==> src/rtl/tx_scheduler.sv <==
// tx_scheduler: arbitrates the serial TX link between prefetcher and execute unit,
// shifts out header+payload and tags reads in order so RX payload can be routed back.
module tx_scheduler #(
    parameter int IO_BITS         = 2,
    parameter int PAYLOAD_CYCLES  = 8,
    parameter int CMD_BITS        = 4,
    parameter int MAX_OUTSTANDING = 2,
    localparam int CW = $clog2(PAYLOAD_CYCLES) + 1,
    localparam int BW = $clog2(MAX_OUTSTANDING + 1)
) (
    input  logic                clk,
    input  logic                reset,
    input  logic                pf_valid,
    input  logic [CMD_BITS-1:0] pf_cmd,
    output logic                pf_started,
    input  logic [IO_BITS-1:0]  pf_data,
    input  logic                ex_valid,
    input  logic [CMD_BITS-1:0] ex_cmd,
    input  logic                ex_write,
    output logic                ex_started,
    input  logic [IO_BITS-1:0]  ex_data,
    output logic [IO_BITS-1:0]  tx_pins,
    output logic                tx_active,
    output logic                tx_data_next,
    output logic [CW-1:0]       tx_counter,
    output logic                tx_owner,
    output logic                tx_done,
    input  logic                rx_done,
    input  logic                rx_data_valid,
    output logic                rx_pf_valid,
    output logic                rx_ex_valid,
    output logic                rx_pf_done,
    output logic                rx_ex_done,
    output logic [BW-1:0]       busy_reads
);
    localparam int HDR = CMD_BITS / IO_BITS;
    localparam int PW  = (MAX_OUTSTANDING > 1) ? $clog2(MAX_OUTSTANDING) : 1;

    typedef enum logic [1:0] {IDLE, HEADER, PAYLOAD, GAP} state_t;

    state_t                     state_q;
    logic [CMD_BITS-1:0]        cmd_q;
    logic                       owner_q, long_q, rr_last_q;
    logic [CW-1:0]              cnt_q;
    logic [MAX_OUTSTANDING-1:0] tag_q;
    logic [PW-1:0]              rd_q, wr_q, rd_d, wr_d;
    logic [BW-1:0]              busy_q, busy_d;
    logic                       room, pf_ok, ex_ok, grant_ex, accept, push, pop, head;
    logic                       in_hdr, in_pl, last_hdr, last_pl;

    always_comb begin
        room       = busy_q < BW'(MAX_OUTSTANDING);
        pf_ok      = pf_valid && room;
        ex_ok      = ex_valid && (ex_write || room);
        // rr_last_q set means the prefetcher was served last, so execute wins a tie
        grant_ex   = ex_ok && (!pf_ok || rr_last_q);
        accept     = (state_q == IDLE) && (pf_ok || ex_ok);
        pf_started = accept && !grant_ex;
        ex_started = accept && grant_ex;
        push       = pf_started || (ex_started && !ex_write);
        pop        = rx_done && (busy_q != '0);
        head       = tag_q[rd_q];
        rd_d       = pop ? ((rd_q == PW'(MAX_OUTSTANDING - 1)) ? '0 : rd_q + 1'b1) : rd_q;
        wr_d       = push ? ((wr_q == PW'(MAX_OUTSTANDING - 1)) ? '0 : wr_q + 1'b1) : wr_q;
        busy_d     = busy_q + BW'(push) - BW'(pop);
        in_hdr     = state_q == HEADER;
        in_pl      = state_q == PAYLOAD;
        last_hdr   = cnt_q == CW'(HDR - 1);
        last_pl    = cnt_q == (long_q ? CW'(2 * PAYLOAD_CYCLES - 1) : CW'(PAYLOAD_CYCLES - 1));
        tx_pins    = in_hdr ? cmd_q[IO_BITS-1:0] : in_pl ? (owner_q ? ex_data : pf_data) : '0;
        tx_active  = in_hdr || in_pl;
        tx_data_next = in_pl;
        tx_counter = in_pl ? cnt_q : '0;
        tx_owner   = owner_q;
        tx_done    = in_pl && last_pl;
        rx_pf_valid = rx_data_valid && (busy_q != '0) && !head;
        rx_ex_valid = rx_data_valid && (busy_q != '0) && head;
        rx_pf_done  = pop && !head;
        rx_ex_done  = pop && head;
        busy_reads  = busy_q;
    end

    always_ff @(posedge clk) begin
        if (reset) begin
            state_q   <= IDLE;
            cmd_q     <= '0;
            owner_q   <= 1'b0;
            long_q    <= 1'b0;
            rr_last_q <= 1'b1;
            cnt_q     <= '0;
            tag_q     <= '0;
            rd_q      <= '0;
            wr_q      <= '0;
            busy_q    <= '0;
        end else begin
            rd_q   <= rd_d;
            wr_q   <= wr_d;
            busy_q <= busy_d;
            if (push) tag_q[wr_q] <= grant_ex;
            case (state_q)
                IDLE: if (accept) begin
                    state_q   <= HEADER;
                    cmd_q     <= grant_ex ? ex_cmd : pf_cmd;
                    owner_q   <= grant_ex;
                    long_q    <= grant_ex && ex_write;
                    rr_last_q <= !grant_ex;
                    cnt_q     <= '0;
                end
                HEADER: begin
                    cmd_q <= cmd_q >> IO_BITS;
                    cnt_q <= last_hdr ? '0 : cnt_q + 1'b1;
                    if (last_hdr) state_q <= PAYLOAD;
                end
                PAYLOAD: begin
                    cnt_q <= last_pl ? '0 : cnt_q + 1'b1;
                    if (last_pl) state_q <= GAP;
                end
                default: state_q <= IDLE;
            endcase
        end
    end
endmodule

==> config.mk <==
export PLATFORM = asap7
export DESIGN_NAME = tx_scheduler
export DESIGN_NICKNAME = d
export VERILOG_FILES = /design/src/rtl/tx_scheduler.sv
export SDC_FILE = /design/constraint.sdc
export NUM_CORES = 1
export LEC_CHECK = 0
export BUFFER_PORTS_ARGS = -buffer_cell BUFx2_ASAP7_75t_R
export CAP_MARGIN = 40
export CORE_MARGIN = 1.5
export CORE_UTILIZATION = 54
export CORNER = TC
export CTS_BUF_LIST = BUFx2_ASAP7_75t_R
export CTS_CLUSTER_DIAMETER = 40
export DETAILED_ROUTE_END_ITERATION = 7
export PLACE_DENSITY = 0.8
export RECOVER_POWER = 100
export SYNTH_ARGS = -nofsm -noshare
export SYNTH_HDL_FRONTEND = slang
export SYNTH_SLANG_ARGS = --single-unit
==> constraint.sdc <==
# times in ps, capacitances in fF
create_clock -name clk -period 310 [get_ports clk]
set_input_delay 15.5 -clock clk [delete_from_list [all_inputs] [get_ports clk]]
set_output_delay 15.5 -clock clk [all_outputs]
set_load 1 [all_outputs]
After elaboration in Yosys (flattened, before gate mapping)
Index checks and enable logic that the tools add are counted.
W data, S select, Z words.
- register bits after elaboration: 19
- input port bits: 19
- output and inout port bits: 18
- $add $sub $neg: 5
- magnitude comparators: 4
- eq/ne operators: 7
- multiplexer cells: 23
- reduce and logical (&&, ||, !) cells: 33
- operators by type and width (kind ; count):
    $mux W4 ; 7
    $logic_and A1 B1 Y1 ; 16
    $mux W2 ; 6
    $pmux W4 S3 ; 1
    $pmux W4 S2 ; 1
    $pmux W2 S3 ; 1
    $reduce_and A2 Y1 ; 3
    $logic_or A1 B1 Y1 ; 5
    $mux W1 ; 5
    $add A4 B1 Y4 const B ; 1
    $eq A4 B1 Y1 const B ; 1
    $eq A4 B4 Y1 ; 1
    $logic_not A1 Y1 ; 4
    $lt A1 B2 Y1 const B ; 2
    $ne A2 B1 Y1 const B ; 2
    $reduce_bool A2 Y1 ; 2
    $reduce_and A3 Y1 ; 1
    $reduce_bool A3 Y1 ; 1
    $add A1 B1 Y1 const B ; 2
    $add A2 B1 Y2 ; 1
    $bwmux W2 ; 1
    $eq A2 B1 Y1 const B ; 1
    $eq A2 B2 Y1 const B ; 1
    $logic_not A2 Y1 ; 1
    other kinds (5) ; 5

Longest topological paths before layout
Gate-level depths: netlist of the first run.
- word-level depth: 10
- mapped depth: 7

Worst setup path after synthesis of the first run
OpenSTA, ideal clock, no wires.
- path type: flip-flop to flip-flop
- start point: reg busy_q[1], in the netlist busy_reads[1]
- end point: reg tag_q[0]
- setup time: 20.0 ps
- data arrival time: 216.9 ps
- required time: 290.0 ps
- path slack: 73.1 ps
- stages on the path, launching flop included: 6
- clock period less this slack: 236.9 ps
- path through: DFFHQNx1 OAI21x1 NOR2x2 AO21x2 OR2x2 AOI221x1
- cells in the longest elaborated chain, start to end: 8
- RTL lines (element ; RTL line ; source):
    from (decl) ; 47 ; logic [BW-1:0] busy_q, busy_d;
    from (signal assigned) ; 98 ; busy_q <= busy_d;
    $lt A2 B2 Y1 * ; 52 ; room = busy_q < BW'(MAX_OUTSTANDING);
    $logic_and A1 B1 Y1 / $logic_or A1 B1 Y1 (equally long branches) ; 53, 54 ;
    $logic_not A1 Y1 / $logic_and A1 B1 Y1 (equally long branches) ; 56, 54 ;
    $logic_or A1 B1 Y1, on equally long branches ; 56, 57 ;
    $logic_and A1 B1 Y1, on equally long branches ; 56, 57 ;
    $logic_not A1 Y1 / $logic_and A1 B1 Y1 (equally long branches) ; 58, 59 ;
    $logic_and A1 B1 Y1, on equally long branches ; 58, 60 ;
    $logic_or A1 B1 Y1 ; 60 ; push = pf_started || (ex_started && !ex_write);
    to (signal, indexed assignment) ; 99 ; if (push) tag_q[wr_q] <= grant_ex;
    to (decl) ; 45 ; logic [MAX_OUTSTANDING-1:0] tag_q;
Every way passes the cells marked *; elsewhere a longest branch is shown, timed or not.
A chain may end at the register's enable or synchronous reset.

Worst setup path in the final report of the first run
- start point: reg busy_q[1], in the netlist busy_reads[1]
- end point: out ex_started
- cells in the longest elaborated chain, start to end: 6
- RTL lines (element ; RTL line ; source):
    $lt A2 B2 Y1 * ; 52 ;
    $logic_or A1 B1 Y1 / $logic_and A1 B1 Y1 (equally long branches) ; 54, 53 ;
    $logic_and A1 B1 Y1 / $logic_not A1 Y1 (equally long branches) ; 54, 56 ;
    $logic_or A1 B1 Y1, on equally long branches ; 57, 56 ;
    $logic_and A1 B1 Y1, on equally long branches ; 57, 56 ;
    $logic_and A1 B1 Y1 * ; 59 ; ex_started = accept && grant_ex;
    to (decl) ; 20 ; output logic ex_started,
Marked as above.

==> key figures, run 1 <==
Outcome
  – Status: finished clean

Logic synthesis
  – Top FF cell, synth: DFFHQNx1
  – Post-Syn Instances: 144
  – Simple-gate share of the synthesized area: 0.310
  – Post-synth net total: 163
  – Synth warn: 1
  – Area leader, netlist: DFFHQNx1
  – Most frequent cell after synthesis: INVx1
  – Sequential area share after synthesis: 0.321
  – Synth Register Bits: 19
  – Avg Cell Area, Syn: 0.120 um^2
  – Netlist cell types: 30
  – Adder-cell share of the synthesized area: 0
  – Asr flop ratio synth: 0
  – Compound-Gate Fraction of Synth Area: 0.261
  – Main combinational cell family by area after synthesis: simple AND/OR/NAND/NOR gates
  – Top-area cell type share of the netlist area: 0.321
  – Mapped cell area: 17.2 um^2
  – Top cells by area, synth: DFFHQNx1 (32%), NAND2x1 (6.6%), AO21x1 (6.1%)
  – XOR/XNOR Fraction of Synth Area: 0.0372
  – Commonest cells post-synth: INVx1 (20), DFFHQNx1 (19), NAND2x1 (13)

Critical path
  – Worst R2R Start: busy_reads[1]
  – Slowest CP cell: DFFHQNx1
  – FF-to-FF path depth: 5
  – Max FO, Critical Path: 7
  – Worst Setup End Kind: primary output
  – CP bufs+invs: 2
  – Worst r2r dst: tag_q[0]
  – Critical Path RT: 295 ps
  – Reg-to-reg slack, setup: 49 ps
  – Critical path origin: busy_reads[1]
  – Startpoint Class: flip-flop
  – Critical setup path kind: flip-flop to primary output
  – Max incr delay on CP: 77 ps
  – Crit path arrival time: 258 ps
  – Critical path's top delay family: flip-flops
  – CP cell instances: OAI21x1 > NOR2x2 > NAND2x1 > INVx1 > BUFx2

Final layout
  – Post-layout nets: 203
  – Layout cell share with drive strength beyond 1: 0.393
  – Antenna cells: 0
  – Finished Core Util: 0.700
  – Post-route cell area: 21.2 um^2
  – Synth-to-Final Area Change: 23.0%

Global route
  – Largest net degree at the start of global routing: 15
  – Vias in the first global route: 1268
  – Total gr overflow: 0
  – GRT Total Usage: 0.0566
  – Most used routing layer: M2
  – M4 GRT Util: 0.0290
  – First-pass GRT wire length: 562 um
  – M2 Track Usage GR: 0.117
  – GR Layer Usage M3: 0.110

Placed design
  – Post-place setup slack: 60.1 ps
  – Hpwl dp: 286 um
  – PortBufs: 36
  – Gp weighted congestion: 0.523
  – Area of placed instances: 20.9 um^2

Min path
  – Hold depth: 2
  – Hold Path Class: input port to flip-flop
  – Hold endpoint: cnt_q[2]
  – Beginning of the worst hold path: reset

Drt
  – Wirelength, routed: 345 um
  – WL per Instance: 1.55 um
  – Via count: 1340
  – Drt initial violations: 13
  – DR vias/cell: 6.01
  – Routed Antenna Nets: 0
  – # DRC: 0
  – DR pass1 iterations: 4

STA
  – RSZ-0062 raised after global routing: false
  – Final period util: 0.882
  – Clock period minus worst slack: 273 ps
  – Fin. Hold Viols: 0
  – Final worst slack: 36.7 ps
  – Setup_tns: 0 ps
  – Worst Skew: 3.49 ps
  – Setup violators final: 0
  – Slew @ Worst Pin: 74.6 ps
  – Final slew viol count: 0
  – Max-slew headroom: 0.767
  – Highest clock rate: 3660 MHz

Power
  – Pwr Density: 18800 nW/um^2
  – Power, Total: 398 uW
  – Peak supply drop: 8.24 mV
  – Lkg Pwr: 0.0174 uW

Clock tree
  – Clock latency on the worst-skew pair: 45 ps
  – CTS Buf Count: 3
  – CTS max path bufs: 2
  – CTS tree: built
  – Clock Pin Slew Worst Setup and Hold Paths: 32 ps
  – # clock sinks: 19
  – H-tree lvl count: 1
  – Clock Tree Root: BUFx2
  – PostCTS Resize Cnt: 0

Die
  – Initial core utilization: 0.569
  – Top Ports: 37
  – Die H: 8.65 um
  – Core area: 30.3 um^2
  – Die area: 74.8 um^2
  – # rows: 20
  – Die width: 8.65 um

Flow run
  – Total of max-cap violations: 0
==> power breakdown <==
| part | internal [uW] | switching, uW |
|---|---|---|
| registers | 115 | 22.3 |
| clock network | 13.2 | 21.5 |
| logic | 111 | 115 |
| total | 239 | 159 |
==> sequential cells by signal, indices dropped and copies added, names as in the netlist, 2 cells and up <==
signal / count
cmd_q: 4
cnt_q: 4
busy_reads: 2
state_q: 2
tag_q: 2
==> layout make-up <==
class | instances | area [um^2]
fill | 180 | 9.11
inverter | 20 | 0.875
clock buffer | 4 | 0.292
sequential | 19 | 5.54
timing repair buffer | 39 | 2.86
tap | 40 | 1.17
multi-input combinational | 101 | 10.5
==> worst max path at each step <==
stage,end,slack [ps],depth (start not counted)
6_report,ex_started,37,5
5_1_grt,ex_started,25,5
4_1_cts,ex_started,37,5
3_5_place_dp,tag_q[0],60,5
3_3_place_gp,tag_q[0],65,5
2_1_floorplan,tag_q[0],73,5
==> per-layer routing <==
| layer | part of all wire | up-vias | routed length [um] |
|---|---|---|---|
| M3 | 0.46 | 64 | 158 |
| M5 | 0.035 | 0 | 12 |
| M1 | - | 569 | - |
| M7 | 0 | - | 0 |
| M4 | 0.10 | 16 | 36 |
| M2 | 0.40 | 691 | 137 |
| M6 | 0 | 0 | 0 |
==> stage by stage <==
step	hold WS [ps]	instances
2_1_floorplan	21.2	144
3_3_place_gp	51.4	218
3_5_place_dp	51.8	218
4_1_cts	1.98	223
5_1_grt	2.95	223
6_report	2.82	223
==> placed cells by master (no fill, tap or decap), drive strengths merged <==
| master | count |
|---|---|
| AOI21 | 6 |
| AO221 | 2 |
| AND2 | 8 |
| AND5 | 2 |
| AO32 | 2 |
| OA211 | 1 |
| AOI211 | 1 |
| AOI221 | 1 |
| AND4 | 1 |
| NAND2 | 13 |
| OR3 | 1 |
| INV | 20 |
| OA21 | 6 |
| NAND3 | 1 |
| AO22 | 2 |
| OR4 | 3 |
| OA22 | 2 |
| XOR2 | 2 |
| AND3 | 12 |
| NOR2 | 10 |
| AO21 | 13 |
| XNOR2 | 2 |
| OR2 | 6 |
| DFFHQN | 19 |
| OAI21 | 4 |
| BUF | 43 |
==> cells by family after synthesis <==
logic type             count (synthesis)
flip-flops                            19
buffers and inverters                 24
AO/OA/AOI/OAI                         40
AND/OR/NAND/NOR                       57
XOR/XNOR                               4
==> worst reg2reg max path, stage delays in order (launching register included) <==
cell and delay [ps]:
DFFHQNx1 77, OAI21x1 44, NOR2x2 33, AO21x1 42, OR2x2 35, AOI221x1 16
==> timing repair <==
action	CTS	global route
hold buffers	1	0
hold endpoints to repair	1	0
endpoints found under the setup margin	0	0
setup buffers	0	0
Power figures use the tool's default switching activity.
==> run 2: changes to the inputs <==
--- a/config.mk
+++ b/config.mk
@@ -8,12 +8,12 @@
 export BUFFER_PORTS_ARGS = -buffer_cell BUFx2_ASAP7_75t_R
 export CAP_MARGIN = 40
 export CORE_MARGIN = 1.5
-export CORE_UTILIZATION = 54
+export CORE_UTILIZATION = 49
 export CORNER = TC
 export CTS_BUF_LIST = BUFx2_ASAP7_75t_R
 export CTS_CLUSTER_DIAMETER = 40
 export DETAILED_ROUTE_END_ITERATION = 7
-export PLACE_DENSITY = 0.8
+export PLACE_DENSITY = 0.77
 export RECOVER_POWER = 100
 export SYNTH_ARGS = -nofsm -noshare
 export SYNTH_HDL_FRONTEND = slang
==> constraint.sdc (replaced) <==
# times in ps, capacitances in fF
create_clock -name clk -period 240 [get_ports clk]
set_input_delay 12 -clock clk [delete_from_list [all_inputs] [get_ports clk]]
set_output_delay 12 -clock clk [all_outputs]
set_load 1 [all_outputs]
==> run 2 against run 1 <==
Sequential power increased by 27%. Critical path type unchanged. The run now ends with negative setup slack unresolved. Non-clock buffer count increased by 20. Global-route usage increased by 0.39 points. Routed wire length increased by 12%.
==> key figures, run 2 (synthesis results as in run 1) <==
Outcome
  – Failing checks: negative setup slack
  – Status: finished, violations left

Clock tree
  – # clock sinks: 19
  – Clock Tree Root: BUFx2
  – CTS max path bufs: 2
  – Clock Pin Slew Worst Setup and Hold Paths: 34 ps
  – CTS tree: built
  – Clock latency on the worst-skew pair: 46 ps
  – H-tree lvl count: 1
  – CTS Buf Count: 3

Global route
  – First-pass GRT wire length: 634 um
  – Total gr overflow: 0
  – Vias in the first global route: 1471
  – GRT Total Usage: 0.0605
  – Largest net degree at the start of global routing: 15

Critical path
  – Critical Path RT: 228 ps
  – Critical setup path kind: flip-flop to primary output
  – Worst Setup End Kind: primary output
  – Crit path arrival time: 236 ps
  – Max FO, Critical Path: 5
  – Startpoint Class: flip-flop

Drt
  – Wirelength, routed: 386 um
  – Drt initial violations: 14
  – M2 WL: 136 um
  – M4 routed WL: 45 um
  – M3 wire len: 191 um
  – # DRC: 0
  – DR pass1 iterations: 3
  – DR vias/cell: 6.02
  – WL per Instance: 1.58 um
  – Via count: 1475
  – Routed Antenna Nets: 0
  – Top layer in use: M5

Final layout
  – Antenna cells: 0
  – Commonest non-fill, non-tap cells in the layout: BUFx2 (44), DFFHQNx1 (18), INVx1 (17), BUFx3 (17)
  – Biggest registers after layout: cmd_q: 4 flops, cnt_q: 4 flops
  – Layout cell share with drive strength beyond 1: 0.517
  – Most common cell after layout, fill and taps aside: BUFx2
  – Synth-to-Final Area Change: 36.3%
  – Area taken by multi-input logic gates: 10.8 um^2
  – Fill cells: 172
  – Seq. cell area: 5.55 um^2
  – Post-layout nets: 223

Placed design
  – Gp weighted congestion: 0.516
  – PortBufs: 36
  – Hpwl dp: 298 um

Die
  – Initial core utilization: 0.517
  – # rows: 21
  – Core area: 33.4 um^2
  – Die area: 79.8 um^2
  – Die H: 8.93 um
  – Die width: 8.93 um
  – Top Ports: 37

STA
  – Slew @ Worst Pin: 73.3 ps
  – Max-slew headroom: 0.771
  – Setup violators final: 4
  – Final worst slack: -7.63 ps
  – Final period util: 1.03
  – RSZ-0062 raised after global routing: true
  – Setup_tns: -16.2 ps
  – Min Hold Slack: 8.42 ps
  – Clock period minus worst slack: 248 ps
  – Worst Skew: 4.25 ps
  – Final slew viol count: 0
  – Fin. Hold Viols: 0
  – Highest clock rate: 4040 MHz

Power
  – Lkg Pwr: 0.0209 uW
  – Power, Total: 577 uW
  – Pwr Density: 24500 nW/um^2
  – Peak supply drop: 13.4 mV

Min path
  – Hold Path Class: input port to flip-flop

Flow run
  – Total of max-cap violations: 0
## run 2: cell count changes in the layout (fill, tap and decap cells not counted), moves of 3 or more
cell     delta
BUFx3      +16
NAND2x1     -4
NAND2x2     +4
AO21x1      -3
AO21x2      +3
INVx1       -3
INVx2       +3
## run 2: per-stage QoR
step	worst slack (ps)	cells	instance area [um^2]	util
floorplan	3.10	144	17.2	-
global placement	10.2	226	21.5	0.643
detailed placement	4.12	226	21.5	0.643
CTS	-5.96	243	23.1	0.693
global route	-15.5	245	23.5	0.705
finish	-7.63	245	23.5	0.705
## run 2: worst max-delay path: stages (launching register included)
cell	delay, ps
DFFHQNx2	77
BUFx3	29
NAND2x2	16
NAND2x1	15
BUFx3	22
NOR2x1	10
BUFx2	20
## run 2: report_power, final
part	leakage [uW]	internal (uW)	switching (uW)
Clock	0.000273	17.0	29.2
Combinational	0.0163	184	172
Sequential	0.00431	149	25.1
## run 2: cell type report
type / instances / share of cell area
clock buffer: 4 / 0.0124
sequential: 19 / 0.236
tap: 42 / 0.0521
inverter: 20 / 0.0391
multi-input combinational: 101 / 0.461
timing repair buffer: 59 / 0.200
## run 2: path summary, 6_finish.rpt
check | from | endpoint | slack (ps) | depth (start not counted)
max | busy_reads[1] | rx_ex_done | -8 | 6
min reg2reg | tag_q[0] | tag_q[0] | 57 | 1
min | rx_done | busy_reads[1] | 8 | 4
max reg2reg | busy_reads[1] | busy_reads[0] | -3 | 6
## run 2: what timing repair did
item                                    4_1_cts  5_1_grt
endpoints found under the hold margin         6        0
gates cloned                                  0        0
hold buffers                                  2        0
setup buffers                                11        2
gates resized for setup                      10       10
pin swaps                                     7        4
endpoints found under the setup margin        6       10
## run 2: metal layers
| metal | global-route usage | vias to the layer above |
|---|---|---|
| M7 | 0 | - |
| M6 | 0 | 0 |
| M5 | 0.0176 | 0 |
| M4 | 0.0291 | 15 |
| M3 | 0.134 | 84 |
| M2 | 0.112 | 767 |
| M1 | - | 609 |
==> run 3: changes to the inputs <==
--- a/config.mk
+++ b/config.mk
@@ -13,7 +13,7 @@
 export CTS_BUF_LIST = BUFx2_ASAP7_75t_R
 export CTS_CLUSTER_DIAMETER = 40
 export DETAILED_ROUTE_END_ITERATION = 7
-export PLACE_DENSITY = 0.77
+export PLACE_DENSITY = 0.79
 export RECOVER_POWER = 100
 export SYNTH_ARGS = -nofsm -noshare
 export SYNTH_HDL_FRONTEND = slang
==> run 3 against run 2 <==
The flow still finishes with violations (negative setup slack). Combinational power rose by 5%. Fmax rose by 2.5%. Flip-flop and latch count did not move. Hold slack improved by 1.3 ps. Clock skew rose by 0.16 ps. Total power rose by 2.6%. First-iteration DRC count rose by 57%. Core utilization rose by 0.26 points. Via count fell by 0.75%. Critical endpoint is now pf_started.
==> key figures, run 3 (synthesis results as in run 1) <==
Placed design
  – Placed Instances: 226
  – Gp weighted congestion: 0.518
  – Post-place setup slack: 4.35 ps
  – Hpwl dp: 303 um
  – PortBufs: 36

Die
  – Die H: 8.93 um
  – # rows: 21
  – Core area: 33.4 um^2
  – Die area: 79.8 um^2
  – Die width: 8.93 um
  – Top Ports: 37
  – Initial core utilization: 0.517

Clock tree
  – Clock latency on the worst-skew pair: 46 ps
  – Clock Pin Slew Worst Setup and Hold Paths: 34 ps
  – Clock Tree Root: BUFx2
  – H-tree lvl count: 1
  – # clock sinks: 19
  – CTS Buf Count: 3
  – CTS tree: built
  – CTS max path bufs: 2

Final layout
  – Post-layout nets: 222
  – Biggest registers after layout: cmd_q: 4 flops, cnt_q: 4 flops
  – Antenna cells: 0
  – Commonest non-fill, non-tap cells in the layout: BUFx2 (40), BUFx3 (21), DFFHQNx1 (19)
  – Final std cells w/o fill: 244
  – Layout cell share with drive strength beyond 1: 0.510
  – Most common cell after layout, fill and taps aside: BUFx2
  – Synth-to-Final Area Change: 36.9%

Power
  – Pwr Density: 25100 nW/um^2
  – Lkg Pwr: 0.0211 uW
  – Peak supply drop: 15.6 mV

Global route
  – Total gr overflow: 0
  – Largest net degree at the start of global routing: 15
  – GRT Total Usage: 0.0605
  – Vias in the first global route: 1463
  – First-pass GRT wire length: 632 um

STA
  – Worst Skew: 4.41 ps
  – Final period util: 1.01
  – Setup_tns: -1.86 ps
  – Final slew viol count: 0
  – Min Hold Slack: 9.70 ps
  – Fin. Hold Viols: 0
  – Clock period minus worst slack: 242 ps
  – Setup violators final: 2
  – Slew @ Worst Pin: 73.4 ps
  – Max-slew headroom: 0.771
  – Highest clock rate: 4140 MHz
  – Final worst slack: -1.52 ps
  – RSZ-0062 raised after global routing: true

Critical path
  – Startpoint Class: flip-flop
  – Critical path origin: busy_reads[1]
  – Worst Setup End Kind: primary output
  – Crit path arrival time: 230 ps
  – Critical setup path kind: flip-flop to primary output
  – Max FO, Critical Path: 4
  – Critical Path RT: 228 ps
  – Worst R2R Start: busy_reads[1]

Drt
  – DR pass1 iterations: 2
  – Drt initial violations: 22
  – # DRC: 0
  – Routed Antenna Nets: 0
  – DR vias/cell: 6.00
  – WL per Instance: 1.58 um
  – Via count: 1464
  – Wirelength, routed: 385 um

Min path
  – Beginning of the worst hold path: rx_done
  – Hold Path Class: input port to flip-flop

Outcome
  – Status: finished, violations left
  – Failing checks: negative setup slack

Flow run
  – Total of max-cap violations: 0
[run 3: changes by cell type in the layout (fill, tap and decap cells not counted)]
cell,before,now
DFFHQNx1,18,19
BUFx3,17,21
AND3x2,1,0
DFFHQNx2,1,0
BUFx6f,2,1
AND3x4,1,2
OR2x2,6,5
BUFx2,44,40
OR2x6,0,1
[run 3: worst paths after layout]
path | end | slack (ps) | cells after the start
worst max-delay path | pf_started | -2 | 5
worst min register to register | tag_q[0] | 57 | 1
worst min-delay path | busy_reads[1] | 10 | 4
worst max register to register | busy_reads[0] | 3 | 7
[run 3: layout make-up]
class                           instances  area (um^2)
Tap cell                               42         1.22
Multi-Input combinational cell        101         11.0
Clock buffer                            4        0.292
Timing Repair Buffer                   58         4.61
Sequential cell                        19         5.54
Inverter                               20        0.919
Fill cell                             178         9.77
[run 3: stage by stage]
| step | utilization | cell area [um^2] | power, uW |
|---|---|---|---|
| 5_1_grt | 0.707 | 23.6 | 614 |
| 3_5_place_dp | 0.643 | 21.5 | 490 |
| 4_1_cts | 0.690 | 23.0 | 566 |
| 2_1_floorplan | - | 17.2 | 420 |
| 6_report | 0.707 | 23.6 | 592 |
| 3_3_place_gp | 0.643 | 21.5 | 485 |
[run 3: worst max-delay path: stages (launching register included)]
cell	delay, ps
DFFHQNx1	70
AO21x2	38
NAND3x1	17
BUFx3	24
NOR2x2	12
BUFx3	20
[run 3: per-layer routing]
layer	track usage	routed length, um	up-vias
M7	0	0	-
M2	0.124	147	762
M3	0.123	183	77
M5	0.0230	18	0
M6	0	0	0
M1	-	-	607
M4	0.0250	36	18
[run 3: where the power goes]
part           total (uW)  switching [uW]  leakage (uW)  internal (uW)
logic                 373             175        0.0165            198
clock network        45.9            28.8      0.000273           17.0
registers             174            24.7       0.00425            149
[run 3: what timing repair did]
action,CTS,global route
hold buffers,2,0
endpoints found under the hold margin,6,0
pin swaps,4,6
endpoints found under the setup margin,6,10
resized for setup,8,9
setup buffers,11,2
